===== config.mk =====
export PLATFORM = ihp-sg13g2
export DESIGN_NAME = load_store_unit
export DESIGN_NICKNAME = d
export VERILOG_FILES = /design/src/rtl/load_store_unit.sv
export SDC_FILE = /design/constraint.sdc
export NUM_CORES = 1
export LEC_CHECK = 0
export BUFFER_PORTS_ARGS = -buffer_cell sg13g2_buf_2
export CAP_MARGIN = 10
export CORE_ASPECT_RATIO = 0.75
export CORE_UTILIZATION = 35
export CTS_CLUSTER_DIAMETER = 100
export CTS_CLUSTER_SIZE = 8
export DETAILED_ROUTE_END_ITERATION = 7
export HOLD_SLACK_MARGIN = 0.08
export PLACE_DENSITY = 0.7
export SETUP_SLACK_MARGIN = 0.1
export SLEW_MARGIN = 20
export SYNTH_ARGS = -nofsm -noshare
export SYNTH_HDL_FRONTEND = slang
export SYNTH_SLANG_ARGS = --single-unit

===== constraint.sdc =====
create_clock -name clk_i -period 2.9 [get_ports clk_i]
set_clock_uncertainty 0.05 [all_clocks]
set_input_delay 0.58 -clock clk_i [delete_from_list [all_inputs] [get_ports clk_i]]
set_output_delay 0.58 -clock clk_i [all_outputs]
set_load 0.1 [all_outputs]

===== src/rtl/load_store_unit.sv =====
// load_store_unit: bridges RISC-V byte/half/word loads and stores onto a
// word-only synchronous memory. Sub-word stores use read-modify-write.
module load_store_unit (
  input  logic        clk_i,
  input  logic        rst_i,
  input  logic        core_req_i,
  input  logic        core_we_i,
  input  logic [2:0]  core_size_i,
  input  logic [31:0] core_addr_i,
  input  logic [31:0] core_wd_i,
  output logic [31:0] core_rd_o,
  output logic        core_stall_o,
  output logic        core_fault_o,
  output logic        mem_req_o,
  output logic        mem_we_o,
  output logic [31:0] mem_addr_o,
  output logic [31:0] mem_wd_o,
  input  logic [31:0] mem_rd_i
);

  localparam int unsigned XLEN = 32;
  localparam int unsigned HW   = 16;
  localparam int unsigned BW   = 8;

  typedef enum logic [1:0] {
    IDLE      = 2'd0,
    LOAD_WAIT = 2'd1,
    RMW_MERGE = 2'd2
  } state_e;

  state_e            state_q, state_d;
  logic [2:0]        size_q;
  logic [1:0]        off_q;
  logic [HW-1:0]     wd_q;
  logic [XLEN-1:0]   rd_q;

  logic              fault_c;
  logic [XLEN-1:0]   word_addr_c;
  logic [BW-1:0]     byte_c;
  logic [HW-1:0]     half_c;
  logic [XLEN-1:0]   load_val_c;
  logic [XLEN-1:0]   merged_c;

  assign word_addr_c = {core_addr_i[31:2], 2'b00};

  // Illegal size or misaligned address detection for the incoming request
  always_comb begin
    fault_c = 1'b0;
    case (core_size_i)
      3'b000, 3'b100: fault_c = 1'b0;
      3'b001, 3'b101: fault_c = core_addr_i[0];
      3'b010:         fault_c = |core_addr_i[1:0];
      default:        fault_c = 1'b1;
    endcase
    if (core_we_i && core_size_i[2]) fault_c = 1'b1;
  end

  // Load lane selection/extension and store merge into the old word
  always_comb begin
    byte_c     = mem_rd_i[7:0];
    half_c     = off_q[1] ? mem_rd_i[31:16] : mem_rd_i[15:0];
    load_val_c = mem_rd_i;
    merged_c   = mem_rd_i;
    case (off_q)
      2'd0: byte_c = mem_rd_i[7:0];
      2'd1: byte_c = mem_rd_i[15:8];
      2'd2: byte_c = mem_rd_i[23:16];
      default: byte_c = mem_rd_i[31:24];
    endcase
    case (size_q)
      3'b000:  load_val_c = {{(XLEN-BW){byte_c[BW-1]}}, byte_c};
      3'b100:  load_val_c = {{(XLEN-BW){1'b0}}, byte_c};
      3'b001:  load_val_c = {{(XLEN-HW){half_c[HW-1]}}, half_c};
      3'b101:  load_val_c = {{(XLEN-HW){1'b0}}, half_c};
      default: load_val_c = mem_rd_i;
    endcase
    if (size_q[0]) begin
      if (off_q[1]) merged_c[31:16] = wd_q;
      else          merged_c[15:0]  = wd_q;
    end else begin
      case (off_q)
        2'd0: merged_c[7:0]   = wd_q[BW-1:0];
        2'd1: merged_c[15:8]  = wd_q[BW-1:0];
        2'd2: merged_c[23:16] = wd_q[BW-1:0];
        default: merged_c[31:24] = wd_q[BW-1:0];
      endcase
    end
  end

  // Next-state and memory/core handshake outputs
  always_comb begin
    state_d      = state_q;
    mem_req_o    = 1'b0;
    mem_we_o     = 1'b0;
    mem_addr_o   = '0;
    mem_wd_o     = '0;
    core_stall_o = 1'b0;
    core_fault_o = 1'b0;
    core_rd_o    = rd_q;
    case (state_q)
      IDLE: begin
        if (core_req_i) begin
          if (fault_c) begin
            core_fault_o = 1'b1;
          end else begin
            mem_req_o  = 1'b1;
            mem_addr_o = word_addr_c;
            if (core_we_i) begin
              if (core_size_i[1]) begin
                mem_we_o = 1'b1;
                mem_wd_o = core_wd_i;
              end else begin
                core_stall_o = 1'b1;
                state_d      = RMW_MERGE;
              end
            end else begin
              core_stall_o = 1'b1;
              state_d      = LOAD_WAIT;
            end
          end
        end
      end
      LOAD_WAIT: begin
        core_rd_o = load_val_c;
        state_d   = IDLE;
      end
      RMW_MERGE: begin
        mem_req_o  = 1'b1;
        mem_we_o   = 1'b1;
        mem_addr_o = word_addr_c;
        mem_wd_o   = merged_c;
        state_d    = IDLE;
      end
      default: state_d = IDLE;
    endcase
    // Reset suppresses any memory access, including an in-flight merge write
    if (rst_i) begin
      mem_req_o    = 1'b0;
      mem_we_o     = 1'b0;
      core_stall_o = 1'b0;
      core_fault_o = 1'b0;
    end
  end

  // State, issue-time latches and load hold register
  always_ff @(posedge clk_i) begin
    if (rst_i) begin
      state_q <= IDLE;
      size_q  <= '0;
      off_q   <= '0;
      wd_q    <= '0;
      rd_q    <= '0;
    end else begin
      state_q <= state_d;
      if (state_q == IDLE && core_req_i) begin
        size_q <= core_size_i;
        off_q  <= core_addr_i[1:0];
        wd_q   <= core_wd_i[HW-1:0];
      end
      if (state_q == LOAD_WAIT) rd_q <= load_val_c;
    end
  end

endmodule


==> results of run 1 <==
==> kinds of logic after synthesis <==
kind of cell | Yosys count | synth area share, %
buffers and inverters | 100 | 11.4
muxes | 2 | 0.920
AOI/OAI and AO/OA | 219 | 29.5
and+or+nand+nor | 245 | 25.5
DFF | 55 | 32.5
other | 2 | 0.175
==> per-stage QoR <==
stage          power, µW  instances
2_1_floorplan       1420        678
3_5_place_dp        1550        888
3_3_place_gp        1550        888
6_report            1960        898
5_1_grt             2040        898
4_1_cts             1970        898
==> flip-flops by register name (all words and copies together), names as in the netlist <==
name	count
rd_q	32
wd_q	16
size_q	3
off_q	2
state_q	2
==> cell usage in the layout, fill, tap and decap left out, types with 2 or more instances in the layout <==
cell type,n
buf_2,200
nand2_1,73
buf_1,73
nor2b_1,64
o21ai_1,56
dfrbpq_1,55
tiehi,55
a21oi_1,46
a221oi_1,44
a21o_1,41
inv_1,36
a22oi_1,29
or2_1,21
nand3_1,20
and2_1,19
nor2_1,16
nand2b_1,12
nor3_1,9
buf_8,9
a21oi_2,3
mux4_1,2
nand3b_1,2
nor2_2,2
tielo,2
==> power by group <==
| part | switching [µW] | internal, µW |
|---|---|---|
| registers | 15.4 | 1060 |
| clock network | 189 | 230 |
| logic | 327 | 140 |
| total | 531 | 1430 |
==> worst paths after layout <==
kind | end | start | cells after the start | slack [ns]
worst max-delay path | mem_wd_o[13] | core_addr_i[0] | 7 | 0.50
worst min-delay path | wd_q[13] | wd_q[13] | 2 | 0.25
worst max register to register | rd_q[15] | off_q[1] | 7 | 1.28
worst min register to register | wd_q[13] | wd_q[13] | 2 | 0.25
==> layer usage <==
| layer | track usage, % | wire (µm) |
|---|---|---|
| Metal2 | 20.0 | 11900 |
| Metal3 | 16.3 | 12100 |
| Metal4 | 0.0866 | 536 |
| Metal5 | 0 | 0 |
==> worst max-delay path: stages <==
cell	delay [ns]
buf_2	0.07
nor4_2	0.15
and4_1	0.27
buf_1	0.18
buf_1	0.16
a21o_1	0.14
buf_2	0.22
==> final cells by class <==
class	count	area share, %
Timing Repair Buffer	273	22.3
Tie cell	57	3.93
Clock buffer	9	2.02
Clock inverter	1	0.0517
Inverter	37	2.20
Multi-Input combinational cell	466	44.0
Sequential cell	55	25.6
==> results_tabular.tex, run 1 <==
\begin{tabular}{lr}
\hline
Metric & Value \\
\hline
\multicolumn{2}{l}{\textbf{Setup path}} \\
Class of the most critical setup path & in2out \\
Required time at the endpoint of the critical path & 2.27 ns \\
Sort of element at the end of the critical path & output port \\
Crit path arrival time & 1.77 ns \\
Worst Path Max Fanout & 7 \\
Startpoint type of the worst setup path & input port \\
\multicolumn{2}{l}{\textbf{Yosys}} \\
Mapped cell area & 8280 µm² \\
Post-synthesis sequential element count & 55 \\
Total of warnings raised by yosys & 1 \\
Leading cell types by total area after synthesis & dfrbpq\_1 33\%, a221oi\_1 7.7\%, nor2b\_1 7.0\%, nand2\_1 6.4\%, a21o\_1 6.3\% \\
Post-synthesis sequential area ratio & 32.5\% \\
Post-synthesis average cell area & approximately 13 µm² \\
Post-synth top area share & 32.5\% \\
Most frequent cell after synthesis & nand2\_1 \\
Number of instances in the synthesized netlist & 623 \\
Distinct cell type count after synthesis & 35 \\
Synth Flop Type & dfrbpq\_1 \\
Yosys top cell by area & dfrbpq\_1 \\
Most numerous cell types in the synthesized netlist & 73 x nand2\_1, 64 x nor2b\_1, 56 x o21ai\_1, 55 x dfrbpq\_1, 46 x a21oi\_1 \\
\multicolumn{2}{l}{\textbf{Worst hold path}} \\
Hold crit path type & reg2reg \\
\multicolumn{2}{l}{\textbf{Place}} \\
Dpl cell area & around 10000 µm² \\
Final GP Congestion & 0.586 \\
Worst slack after detailed placement & 0.494 ns \\
Number of I/O port buffers & 200 \\
HPWL after DPL & around 21000 µm \\
\multicolumn{2}{l}{\textbf{Run status}} \\
Run status & completed \\
\multicolumn{2}{l}{\textbf{Finish}} \\
ANT cells & 0 \\
FF+latch area & 2690 µm² \\
Multi-input gate area & about 4600 µm² \\
Share of cells above drive strength 1 & around 24\% \\
Finished Core Util & 46.3\% \\
Number of filler cells placed in the layout & 1451 \\
Area growth, synth to finish & 27.2\% \\
Final instance area & 10500 µm² \\
Post-layout net count & 1002 \\
\multicolumn{2}{l}{\textbf{Floorplanning}} \\
Die width & 213 µm \\
Number of tapcells & 0 \\
Floorplan die height & 168 µm \\
Die footprint & around 36000 µm² \\
Total I/O pin count & 203 \\
Num rows & 34 \\
Initial core utilization & 36.4\% \\
Core Area & 22800 µm² \\
\multicolumn{2}{l}{\textbf{STA}} \\
Setup ws final & 0.496 ns \\
Worst hold-check slack & 0.252 ns \\
Crit path time final & approximately 2.4 ns \\
Number of slew-limit violations in the final report & 0 \\
Worst relative slew slack & a little over four fifths \\
Fmax achieved & a little over 0.4 GHz \\
Number of setup violations in the final report & 0 \\
Unrepaired setup endpoints after global routing & no \\
Post-route fraction of the period consumed by the critical path & between 80 and 90\% \\
Number of max-fanout violations in the final report & 0 \\
Number of hold-slack violations in the final timing report & 0 \\
Transition time at the pin with the least slew margin & 0.384 ns \\
Post-route setup TNS & 0 ns \\
\multicolumn{2}{l}{\textbf{Pwr}} \\
Pwr dens & roughly 190 nW/µm² \\
Max rail drop VDD & 3.09 mV \\
Leak Pwr & 0.806 µW \\
\multicolumn{2}{l}{\textbf{Global route}} \\
Wire length of the first global-routing pass & 37000 µm \\
GRT Overall Usage & 9.02\% \\
Pin count of the biggest net entering global routing & 9 \\
Number of antenna violations at the first check in global routing & 0 \\
Final global-route overflow total & 0 \\
Vias in the first global route & 5470 \\
\multicolumn{2}{l}{\textbf{Detailed routing}} \\
Initial detailed-routing violation count & $\sim$370 \\
Aggregate routed wire length & 24500 µm \\
Detailed-routing iteration count for the pre-antenna-repair pass & 4 \\
Vias post-DR & 5084 \\
Number of remaining DRC errors & 0 \\
Via-per-instance ratio & roughly 5.7 \\
Routed wire per std cell & approximately 27 µm \\
Antenna-violating nets left & 0 \\
\multicolumn{2}{l}{\textbf{CTS}} \\
Worst-case clock buffer depth & 2 \\
Clock transition at the registers of the reported paths & 0.04 ns \\
Cts hold-fix bufs & 0 \\
Clock buffers created by TritonCTS & 9 \\
Clock tree from TritonCTS & done \\
Clock Sinks & between 50 and 60 \\
Deepest level of the CTS H-tree & 3 \\
Post-CTS Setup Inserts & 0 \\
CTS-repair resized insts & 0 \\
Clock latency of the later-clocked register in the worst-skew pair & around 0.18 ns \\
CTS root buf & buf\_8 \\
\multicolumn{2}{l}{\textbf{Job}} \\
Max Cap Viol & 0 \\
\hline
\end{tabular}
Note: power is estimated with default switching activity, not from simulation.
==> run 2: changes to the inputs <==
==> constraint.sdc (replaced) <==
create_clock -name clk_i -period 2.3 [get_ports clk_i]
set_clock_uncertainty 0.05 [all_clocks]
set_input_delay 0.46 -clock clk_i [delete_from_list [all_inputs] [get_ports clk_i]]
set_output_delay 0.46 -clock clk_i [all_outputs]
set_load 0.1 [all_outputs]
==> run 2 against run 1 <==
- via count up 3.8%
- sequential share of layout area shrank 3.7 points
- flip-flop and latch count unchanged
- critical path type is now reg2out
==> results_tabular.tex, run 2 (same netlist as run 1, synthesis figures left out) <==
\begin{tabular}{lr}
\hline
Metric & Value \\
\hline
\multicolumn{2}{l}{\textbf{STA}} \\
Number of slew-limit violations in the final report & 0 (unchanged) \\
Worst relative slew slack & 82.7\% (was 84.7\%) \\
Post-route setup TNS & 0 ns (unchanged) \\
Number of setup violations in the final report & 0 (unchanged) \\
Number of max-fanout violations in the final report & 0 (unchanged) \\
Number of hold-slack violations in the final timing report & 0 (unchanged) \\
Unrepaired setup endpoints after global routing & yes (was no) \\
Fmax achieved & 0.478 GHz \\
Transition time at the pin with the least slew margin & 0.433 ns (was 0.384 ns) \\
Crit path time final & around 2.1 ns \\
Post-route fraction of the period consumed by the critical path & approximately 91\% \\
\multicolumn{2}{l}{\textbf{Setup path}} \\
Crit path arrival time & 1.58 ns (was 1.77 ns) \\
Startpoint type of the worst setup path & flop (was input port) \\
Endpoint of the worst register-to-register path & rd\_q[1] (was rd\_q[15]) \\
Depth of the worst register-to-register path & 7 (unchanged) \\
Class of the most critical setup path & reg2out (was in2out) \\
Startpoint of the lowest-slack register-to-register path & state\_q[1] (was off\_q[1]) \\
Worst Path Max Fanout & 8 (was 7) \\
Sort of element at the end of the critical path & output port (unchanged) \\
Reg-to-reg slack, setup & 0.83 ns (was 1.28 ns) \\
Required time at the endpoint of the critical path & 1.79 ns (was 2.27 ns) \\
\multicolumn{2}{l}{\textbf{Detailed routing}} \\
Via-per-instance ratio & 5.84 (was 5.66) \\
Detailed-routing iteration count for the pre-antenna-repair pass & 5 (was 4) \\
Routed wire per std cell & 28.6 µm (was 27.3 µm) \\
Detailed-routing wirelength on Metal2 & 12800 µm (was 11900 µm) \\
Vias post-DR & 5278 (was 5084) \\
Initial detailed-routing violation count & 334 (was 372) \\
Antenna-violating nets left & 0 (unchanged) \\
Aggregate routed wire length & 25900 µm (was 24500 µm) \\
Metal3 routed WL & 12400 µm (was 12100 µm) \\
Number of remaining DRC errors & 0 (unchanged) \\
Length of routed Metal4 wiring & 636 µm (was 536 µm) \\
\multicolumn{2}{l}{\textbf{Pwr}} \\
Net Sw Power & 700 µW (was 531 µW) \\
Fraction of power consumed by combinational cells & 27.4\% (was 23.8\%) \\
Part of the power in the clock network & 20.5\% (was 21.3\%) \\
Leak Pwr & 0.758 µW (was 0.806 µW) \\
Sequential share of power & 52.1\% (was 54.9\%) \\
Pwr dens & 212 nW/µm² (was 186 nW/µm²) \\
Cell-internal power & 1910 µW (was 1430 µW) \\
Max rail drop VDD & 5.25 mV (was 3.09 mV) \\
Fraction of power spent switching nets & 26.8\% (was 27.1\%) \\
\multicolumn{2}{l}{\textbf{CTS}} \\
CTS root buf & buf\_8 (unchanged) \\
Post-CTS Setup Inserts & 0 (unchanged) \\
Cts hold-fix bufs & 0 (unchanged) \\
Clock latency of the later-clocked register in the worst-skew pair & 0.18 ns (about the same) \\
Worst-case clock buffer depth & 2 (unchanged) \\
Clock transition at the registers of the reported paths & 0.03 ns (was 0.04 ns) \\
Deepest level of the CTS H-tree & 3 (unchanged) \\
Clock tree from TritonCTS & done (unchanged) \\
Clock Sinks & 55 (unchanged) \\
Clock buffers created by TritonCTS & 9 (unchanged) \\
\multicolumn{2}{l}{\textbf{Worst hold path}} \\
Cell count of the worst hold path & 2 (unchanged) \\
Hold-critical path endpoint & wd\_q[15] (was wd\_q[13]) \\
Hold crit path type & reg2reg (unchanged) \\
Startpoint of the tightest hold check path & wd\_q[15] (was wd\_q[13]) \\
\multicolumn{2}{l}{\textbf{Finish}} \\
Area growth, synth to finish & 48.9\% (was 27.2\%) \\
ANT cells & 0 (unchanged) \\
Share of cells above drive strength 1 & 25.6\% (was 24.5\%) \\
Top register by number of flip-flops & rd\_q (unchanged) \\
Largest register FFs & 32 (unchanged) \\
Largest regs & rd\_q: 32 flops, wd\_q: 16 flops, size\_q: 3 flops (unchanged) \\
Post-layout net count & 1008 (was 1002) \\
Leading cell types in the layout, fill and taps excluded & 157 x buf\_2, 73 x nand2\_1, 71 x buf\_1 (was 200 x buf\_2, 73 x nand2\_1, 73 x buf\_1) \\
Most common library cell in the layout ignoring fill and taps & buf\_2 (unchanged) \\
Finished Core Util & 54.2\% (was 46.3\%) \\
\multicolumn{2}{l}{\textbf{Global route}} \\
Final global-route overflow total & 0 (unchanged) \\
Vias in the first global route & 5503 (was 5470) \\
GRT Overall Usage & 9.51\% (was 9.02\%) \\
Wire length of the first global-routing pass & 38400 µm (was 37000 µm) \\
Pin count of the biggest net entering global routing & 9 (unchanged) \\
Number of antenna violations at the first check in global routing & 0 (unchanged) \\
\multicolumn{2}{l}{\textbf{Job}} \\
Max Cap Viol & 0 (unchanged) \\
\multicolumn{2}{l}{\textbf{Floorplanning}} \\
Die footprint & 35800 µm² (unchanged) \\
Floorplan die height & 168 µm (unchanged) \\
Initial core utilization & 36.4\% (unchanged) \\
Num rows & 34 (unchanged) \\
Core Area & 22800 µm² (unchanged) \\
Die width & 213 µm (unchanged) \\
Number of tapcells & 0 (unchanged) \\
Total I/O pin count & 203 (unchanged) \\
\multicolumn{2}{l}{\textbf{Place}} \\
Final GP Congestion & 0.583 (was 0.586) \\
HPWL after DPL & 21900 µm (was 20800 µm) \\
Number of I/O port buffers & 200 (unchanged) \\
\multicolumn{2}{l}{\textbf{Run status}} \\
Run status & completed (unchanged) \\
\hline
\end{tabular}
[run 2: cell count changes in the layout (fill, tap and decap cells not counted), sizes merged]
cell  before  now
buf      282  288
[run 2: routing by layer]
layer / share of wire (%) / up-vias / global-route usage, %
Metal1: - / 2729 / -
Metal2: 50 / 2419 / 22.1
Metal4: 2.5 / 2 / 0.0619
Metal5: 0.023 / - / 0
Metal3: 48 / 128 / 16.5
[run 2: power by group through the flow]
stage / combinational [µW] / clock (µW) / sequential, µW
2_1_floorplan: 428 / 0 / 1360
3_3_place_gp: 702 / 0 / 1370
3_5_place_dp: 709 / 0 / 1370
4_1_cts: 711 / 548 / 1360
5_1_grt: 757 / 581 / 1360
6_report: 715 / 536 / 1360
[run 2: what timing repair did]
| action | CTS | global route |
|---|---|---|
| pin swaps | 0 | 0 |
| cloned | 0 | 0 |
| gates resized for setup | 1 | 4 |
| setup endpoints to repair | 2 | 9 |
[run 2: how the worst max path moves through the flow]
stage,startpoint,to,slack [ns],cells after the start
2_1_floorplan,mem_rd_i[31],core_rd_o[16],0.22,5
3_3_place_gp,core_addr_i[0],mem_wd_o[22],0.30,6
3_5_place_dp,core_addr_i[0],mem_wd_o[31],0.25,7
4_1_cts,off_q[1],core_rd_o[3],0.16,8
5_1_grt,off_q[1],core_rd_o[3],0.07,8
6_report,off_q[0],mem_wd_o[12],0.21,8
[run 2: cell type report]
cell class | count | area (µm²)
repair buffers | 279 | 4140
fillers | 1312 | 10400
clock inverters | 1 | 5.44
multi-input cells | 466 | 4640
inverters | 37 | 232
clock buffers | 9 | 212
flip-flops and latches | 55 | 2700
tie cells | 57 | 414
[run 2: stage by stage]
stage | setup slack (ns) | area (µm²) | total power (µW) | hold WS (ns) | instances
3_5_place_dp | 0.250 | 12100 | 2080 | 0.243 | 894
5_1_grt | 0.0703 | 12300 | 2700 | 0.269 | 904
6_report | 0.209 | 12300 | 2610 | 0.249 | 904
4_1_cts | 0.156 | 12300 | 2620 | 0.253 | 904
3_3_place_gp | 0.300 | 12100 | 2070 | 0.237 | 894
2_1_floorplan | 0.215 | 8690 | 1790 | 0.228 | 678
[run 2: worst max-delay path, cell delays in order, from the launching register on]
cell      delay (ns)
dfrbpq_1        0.25
buf_1           0.17
buf_1           0.16
buf_1           0.17
or2_1           0.11
o21ai_1         0.06
a221oi_1        0.16
a21o_1          0.11
buf_2           0.21
==> run 3: changes to the inputs <==
==> constraint.sdc (replaced) <==
create_clock -name clk_i -period 2.3 [get_ports clk_i]
set_clock_uncertainty 0.05 [all_clocks]
set_input_delay 0.23 -clock clk_i [delete_from_list [all_inputs] [get_ports clk_i]]
set_output_delay 0.23 -clock clk_i [all_outputs]
set_load 0.1 [all_outputs]
==> run 3 against run 2 <==
- final cell count down 0.66%
- sequential share of layout area is 2.8 points higher
- global-route usage is 0.20 points lower
- routed wire length down 2.0%
- critical path depth shrank 2
- non-clock buffer count is 6 lower
- via count is 1.9% lower
- setup slack better by 0.070 ns
- largest power group unchanged
==> results_tabular.tex, run 3 (same netlist as run 1, synthesis figures left out) <==
\begin{tabular}{lr}
\hline
Metric & Value \\
\hline
\multicolumn{2}{l}{\textbf{Run status}} \\
Run status & completed (unchanged) \\
\multicolumn{2}{l}{\textbf{Global route}} \\
Number of antenna violations at the first check in global routing & 0 (unchanged) \\
GRT Overall Usage & 9.32\% (was 9.51\%) \\
Pin count of the biggest net entering global routing & 9 (unchanged) \\
Vias in the first global route & 5557 (was 5503) \\
Final global-route overflow total & 0 (unchanged) \\
Wire length of the first global-routing pass & 37600 µm (was 38400 µm) \\
\multicolumn{2}{l}{\textbf{Setup path}} \\
Cell mode on critical path & buf\_2 (was buf\_1) \\
CP peak stage delay & 0.35 ns (was 0.25 ns) \\
Worst Path Max Fanout & 8 (unchanged) \\
Worst path slowest cell & dfrbpq\_1 (unchanged) \\
Crit path arrival time & 1.74 ns (was 1.58 ns) \\
Class of the most critical setup path & reg2out (unchanged) \\
Required time at the endpoint of the critical path & 2.02 ns (was 1.79 ns) \\
Startpoint type of the worst setup path & flop (unchanged) \\
Crit path cell chain & buf\_2 > buf\_1 > mux4\_1 > a21oi\_2 > a22oi\_1 > buf\_2 (was buf\_1 > buf\_1 > buf\_1 > or2\_1 > o21ai\_1 > a221oi\_1 > a21o\_1 > buf\_2) \\
Sort of element at the end of the critical path & output port (unchanged) \\
\multicolumn{2}{l}{\textbf{Finish}} \\
Finished Core Util & 48.1\% (was 54.2\%) \\
Largest register FFs & 32 (unchanged) \\
Leading cell types in the layout, fill and taps excluded & 190 x buf\_2, 73 x nand2\_1, 70 x buf\_1 (was 157 x buf\_2, 73 x nand2\_1, 71 x buf\_1) \\
Post-layout net count & 1002 (was 1008) \\
Number of filler cells placed in the layout & 1425 (was 1312) \\
ANT cells & 0 (unchanged) \\
Most common library cell in the layout ignoring fill and taps & buf\_2 (unchanged) \\
Top register by number of flip-flops & rd\_q (unchanged) \\
Share of cells above drive strength 1 & 24.8\% (was 25.6\%) \\
Area growth, synth to finish & 32.1\% (was 48.9\%) \\
Layout Cells excl Fill & 898 (was 904) \\
Largest regs & rd\_q: 32 flops, wd\_q: 16 flops, size\_q: 3 flops (unchanged) \\
\multicolumn{2}{l}{\textbf{Detailed routing}} \\
Number of remaining DRC errors & 0 (unchanged) \\
Initial detailed-routing violation count & 319 (was 334) \\
Length of routed Metal4 wiring & 716 µm (was 636 µm) \\
Routed wire per std cell & 28.2 µm (was 28.6 µm) \\
Vias post-DR & 5180 (was 5278) \\
Aggregate routed wire length & 25300 µm (was 25900 µm) \\
Antenna-violating nets left & 0 (unchanged) \\
Detailed-routing wirelength on Metal2 & 12100 µm (was 12800 µm) \\
Metal3 routed WL & 12500 µm (was 12400 µm) \\
Via-per-instance ratio & 5.77 (was 5.84) \\
Detailed-routing iteration count for the pre-antenna-repair pass & 5 (unchanged) \\
\multicolumn{2}{l}{\textbf{STA}} \\
Worst relative slew slack & 79.5\% (was 82.7\%) \\
Crit path time final & 2.02 ns (was 2.09 ns) \\
Number of hold-slack violations in the final timing report & 0 (unchanged) \\
Fmax achieved & 0.495 GHz (was 0.478 GHz) \\
Number of max-fanout violations in the final report & 0 (unchanged) \\
Number of setup violations in the final report & 0 (unchanged) \\
Post-route setup TNS & 0 ns (unchanged) \\
Transition time at the pin with the least slew margin & 0.514 ns (was 0.433 ns) \\
Post-route fraction of the period consumed by the critical path & 87.9\% (was 90.9\%) \\
Unrepaired setup endpoints after global routing & no (was yes) \\
Number of slew-limit violations in the final report & 0 (unchanged) \\
\multicolumn{2}{l}{\textbf{Floorplanning}} \\
Initial core utilization & 36.4\% (unchanged) \\
Number of tapcells & 0 (unchanged) \\
Die width & 213 µm (unchanged) \\
Die footprint & 35800 µm² (unchanged) \\
Core Area & 22800 µm² (unchanged) \\
Floorplan die height & 168 µm (unchanged) \\
Total I/O pin count & 203 (unchanged) \\
Num rows & 34 (unchanged) \\
\multicolumn{2}{l}{\textbf{Worst hold path}} \\
Hold crit path type & in2reg (was reg2reg) \\
\multicolumn{2}{l}{\textbf{CTS}} \\
Clock Sinks & 55 (unchanged) \\
CTS-repair resized insts & 0 (was 1) \\
Clock tree from TritonCTS & done (unchanged) \\
Post-CTS Setup Inserts & 0 (unchanged) \\
Clock transition at the registers of the reported paths & 0.03 ns (about the same) \\
Clock buffers created by TritonCTS & 9 (unchanged) \\
CTS root buf & buf\_8 (unchanged) \\
Worst-case clock buffer depth & 2 (unchanged) \\
Deepest level of the CTS H-tree & 3 (unchanged) \\
Clock latency of the later-clocked register in the worst-skew pair & 0.18 ns (about the same) \\
Cts hold-fix bufs & 0 (unchanged) \\
\multicolumn{2}{l}{\textbf{Pwr}} \\
Leak Pwr & 0.796 µW (was 0.758 µW) \\
Pwr dens & 231 nW/µm² (was 212 nW/µm²) \\
Max rail drop VDD & 3.98 mV (was 5.25 mV) \\
\multicolumn{2}{l}{\textbf{Job}} \\
Max Cap Viol & 0 (unchanged) \\
\multicolumn{2}{l}{\textbf{Place}} \\
Number of I/O port buffers & 200 (unchanged) \\
HPWL after DPL & 21000 µm (was 21900 µm) \\
Number of cells after detailed placement & 888 (was 894) \\
Final GP Congestion & 0.581 (was 0.583) \\
\hline
\end{tabular}
run 3: cell types whose count changed in the layout (fill, tap and decap cells not counted):
| cell | previous run | this run |
|---|---|---|
| dfrbpq_1 | 54 | 55 |
| buf_1 | 71 | 70 |
| buf_2 | 157 | 190 |
| nor3_1 | 8 | 9 |
| nor3_2 | 2 | 1 |
| dfrbpq_2 | 1 | 0 |
| buf_8 | 13 | 12 |
| buf_4 | 1 | 0 |
| nor2b_2 | 2 | 1 |
| nor2b_1 | 63 | 64 |
| buf_16 | 46 | 10 |
run 3: area by class of cell:
class | instances | area (µm²) | share of cell area, %
flip-flops and latches | 55 | 2690 | 24.6
clock buffers | 9 | 212 | 1.94
multi-input cells | 466 | 4630 | 42.3
tie cells | 57 | 414 | 3.78
inverters | 37 | 232 | 2.12
clock inverters | 1 | 5.44 | 0.0497
repair buffers | 273 | 2760 | 25.2
run 3: final timing paths:
check / start / end / cells after the start / slack [ns]
min reg2reg: wd_q[9] / wd_q[9] / 2 / 0.25
min: core_we_i / state_q[0] / 2 / 0.14
max: off_q[1] / core_rd_o[14] / 6 / 0.28
max reg2reg: off_q[1] / rd_q[14] / 6 / 0.70
run 3: worst max-delay path, delay by kind of cell (launching register included):
| family | cells | cell delay (ns) |
|---|---|---|
| AO/OA/AOI/OAI | 2 | 0.33 |
| buffers and inverters | 3 | 0.61 |
| flip-flops | 1 | 0.35 |
| multiplexers | 1 | 0.27 |
run 3: power breakdown:
part	total [µW]	internal (µW)	switching, µW
sequential	1360	1340	19.4
clock	539	290	249
combinational	628	207	421
run 3: through the flow:
stage	total power [µW]	setup WS (ns)	instance area, µm²	hold WS, ns
2_1_floorplan	1790	0.473	8680	0.228
3_3_place_gp	1990	0.558	10700	0.238
3_5_place_dp	1990	0.488	10700	0.243
4_1_cts	2530	0.276	10900	0.125
5_1_grt	2620	0.132	10900	0.112
6_report	2520	0.279	10900	0.138
run 3: per-layer routing:
| metal | vias up | GRT usage [%] | part of all wire, % |
|---|---|---|---|
| Metal2 | 2317 | 20.7 | 48 |
| Metal3 | 148 | 16.8 | 49 |
| Metal4 | 4 | 0.0866 | 2.8 |
| Metal5 | - | 0 | 0.15 |
| Metal1 | 2711 | - | - |
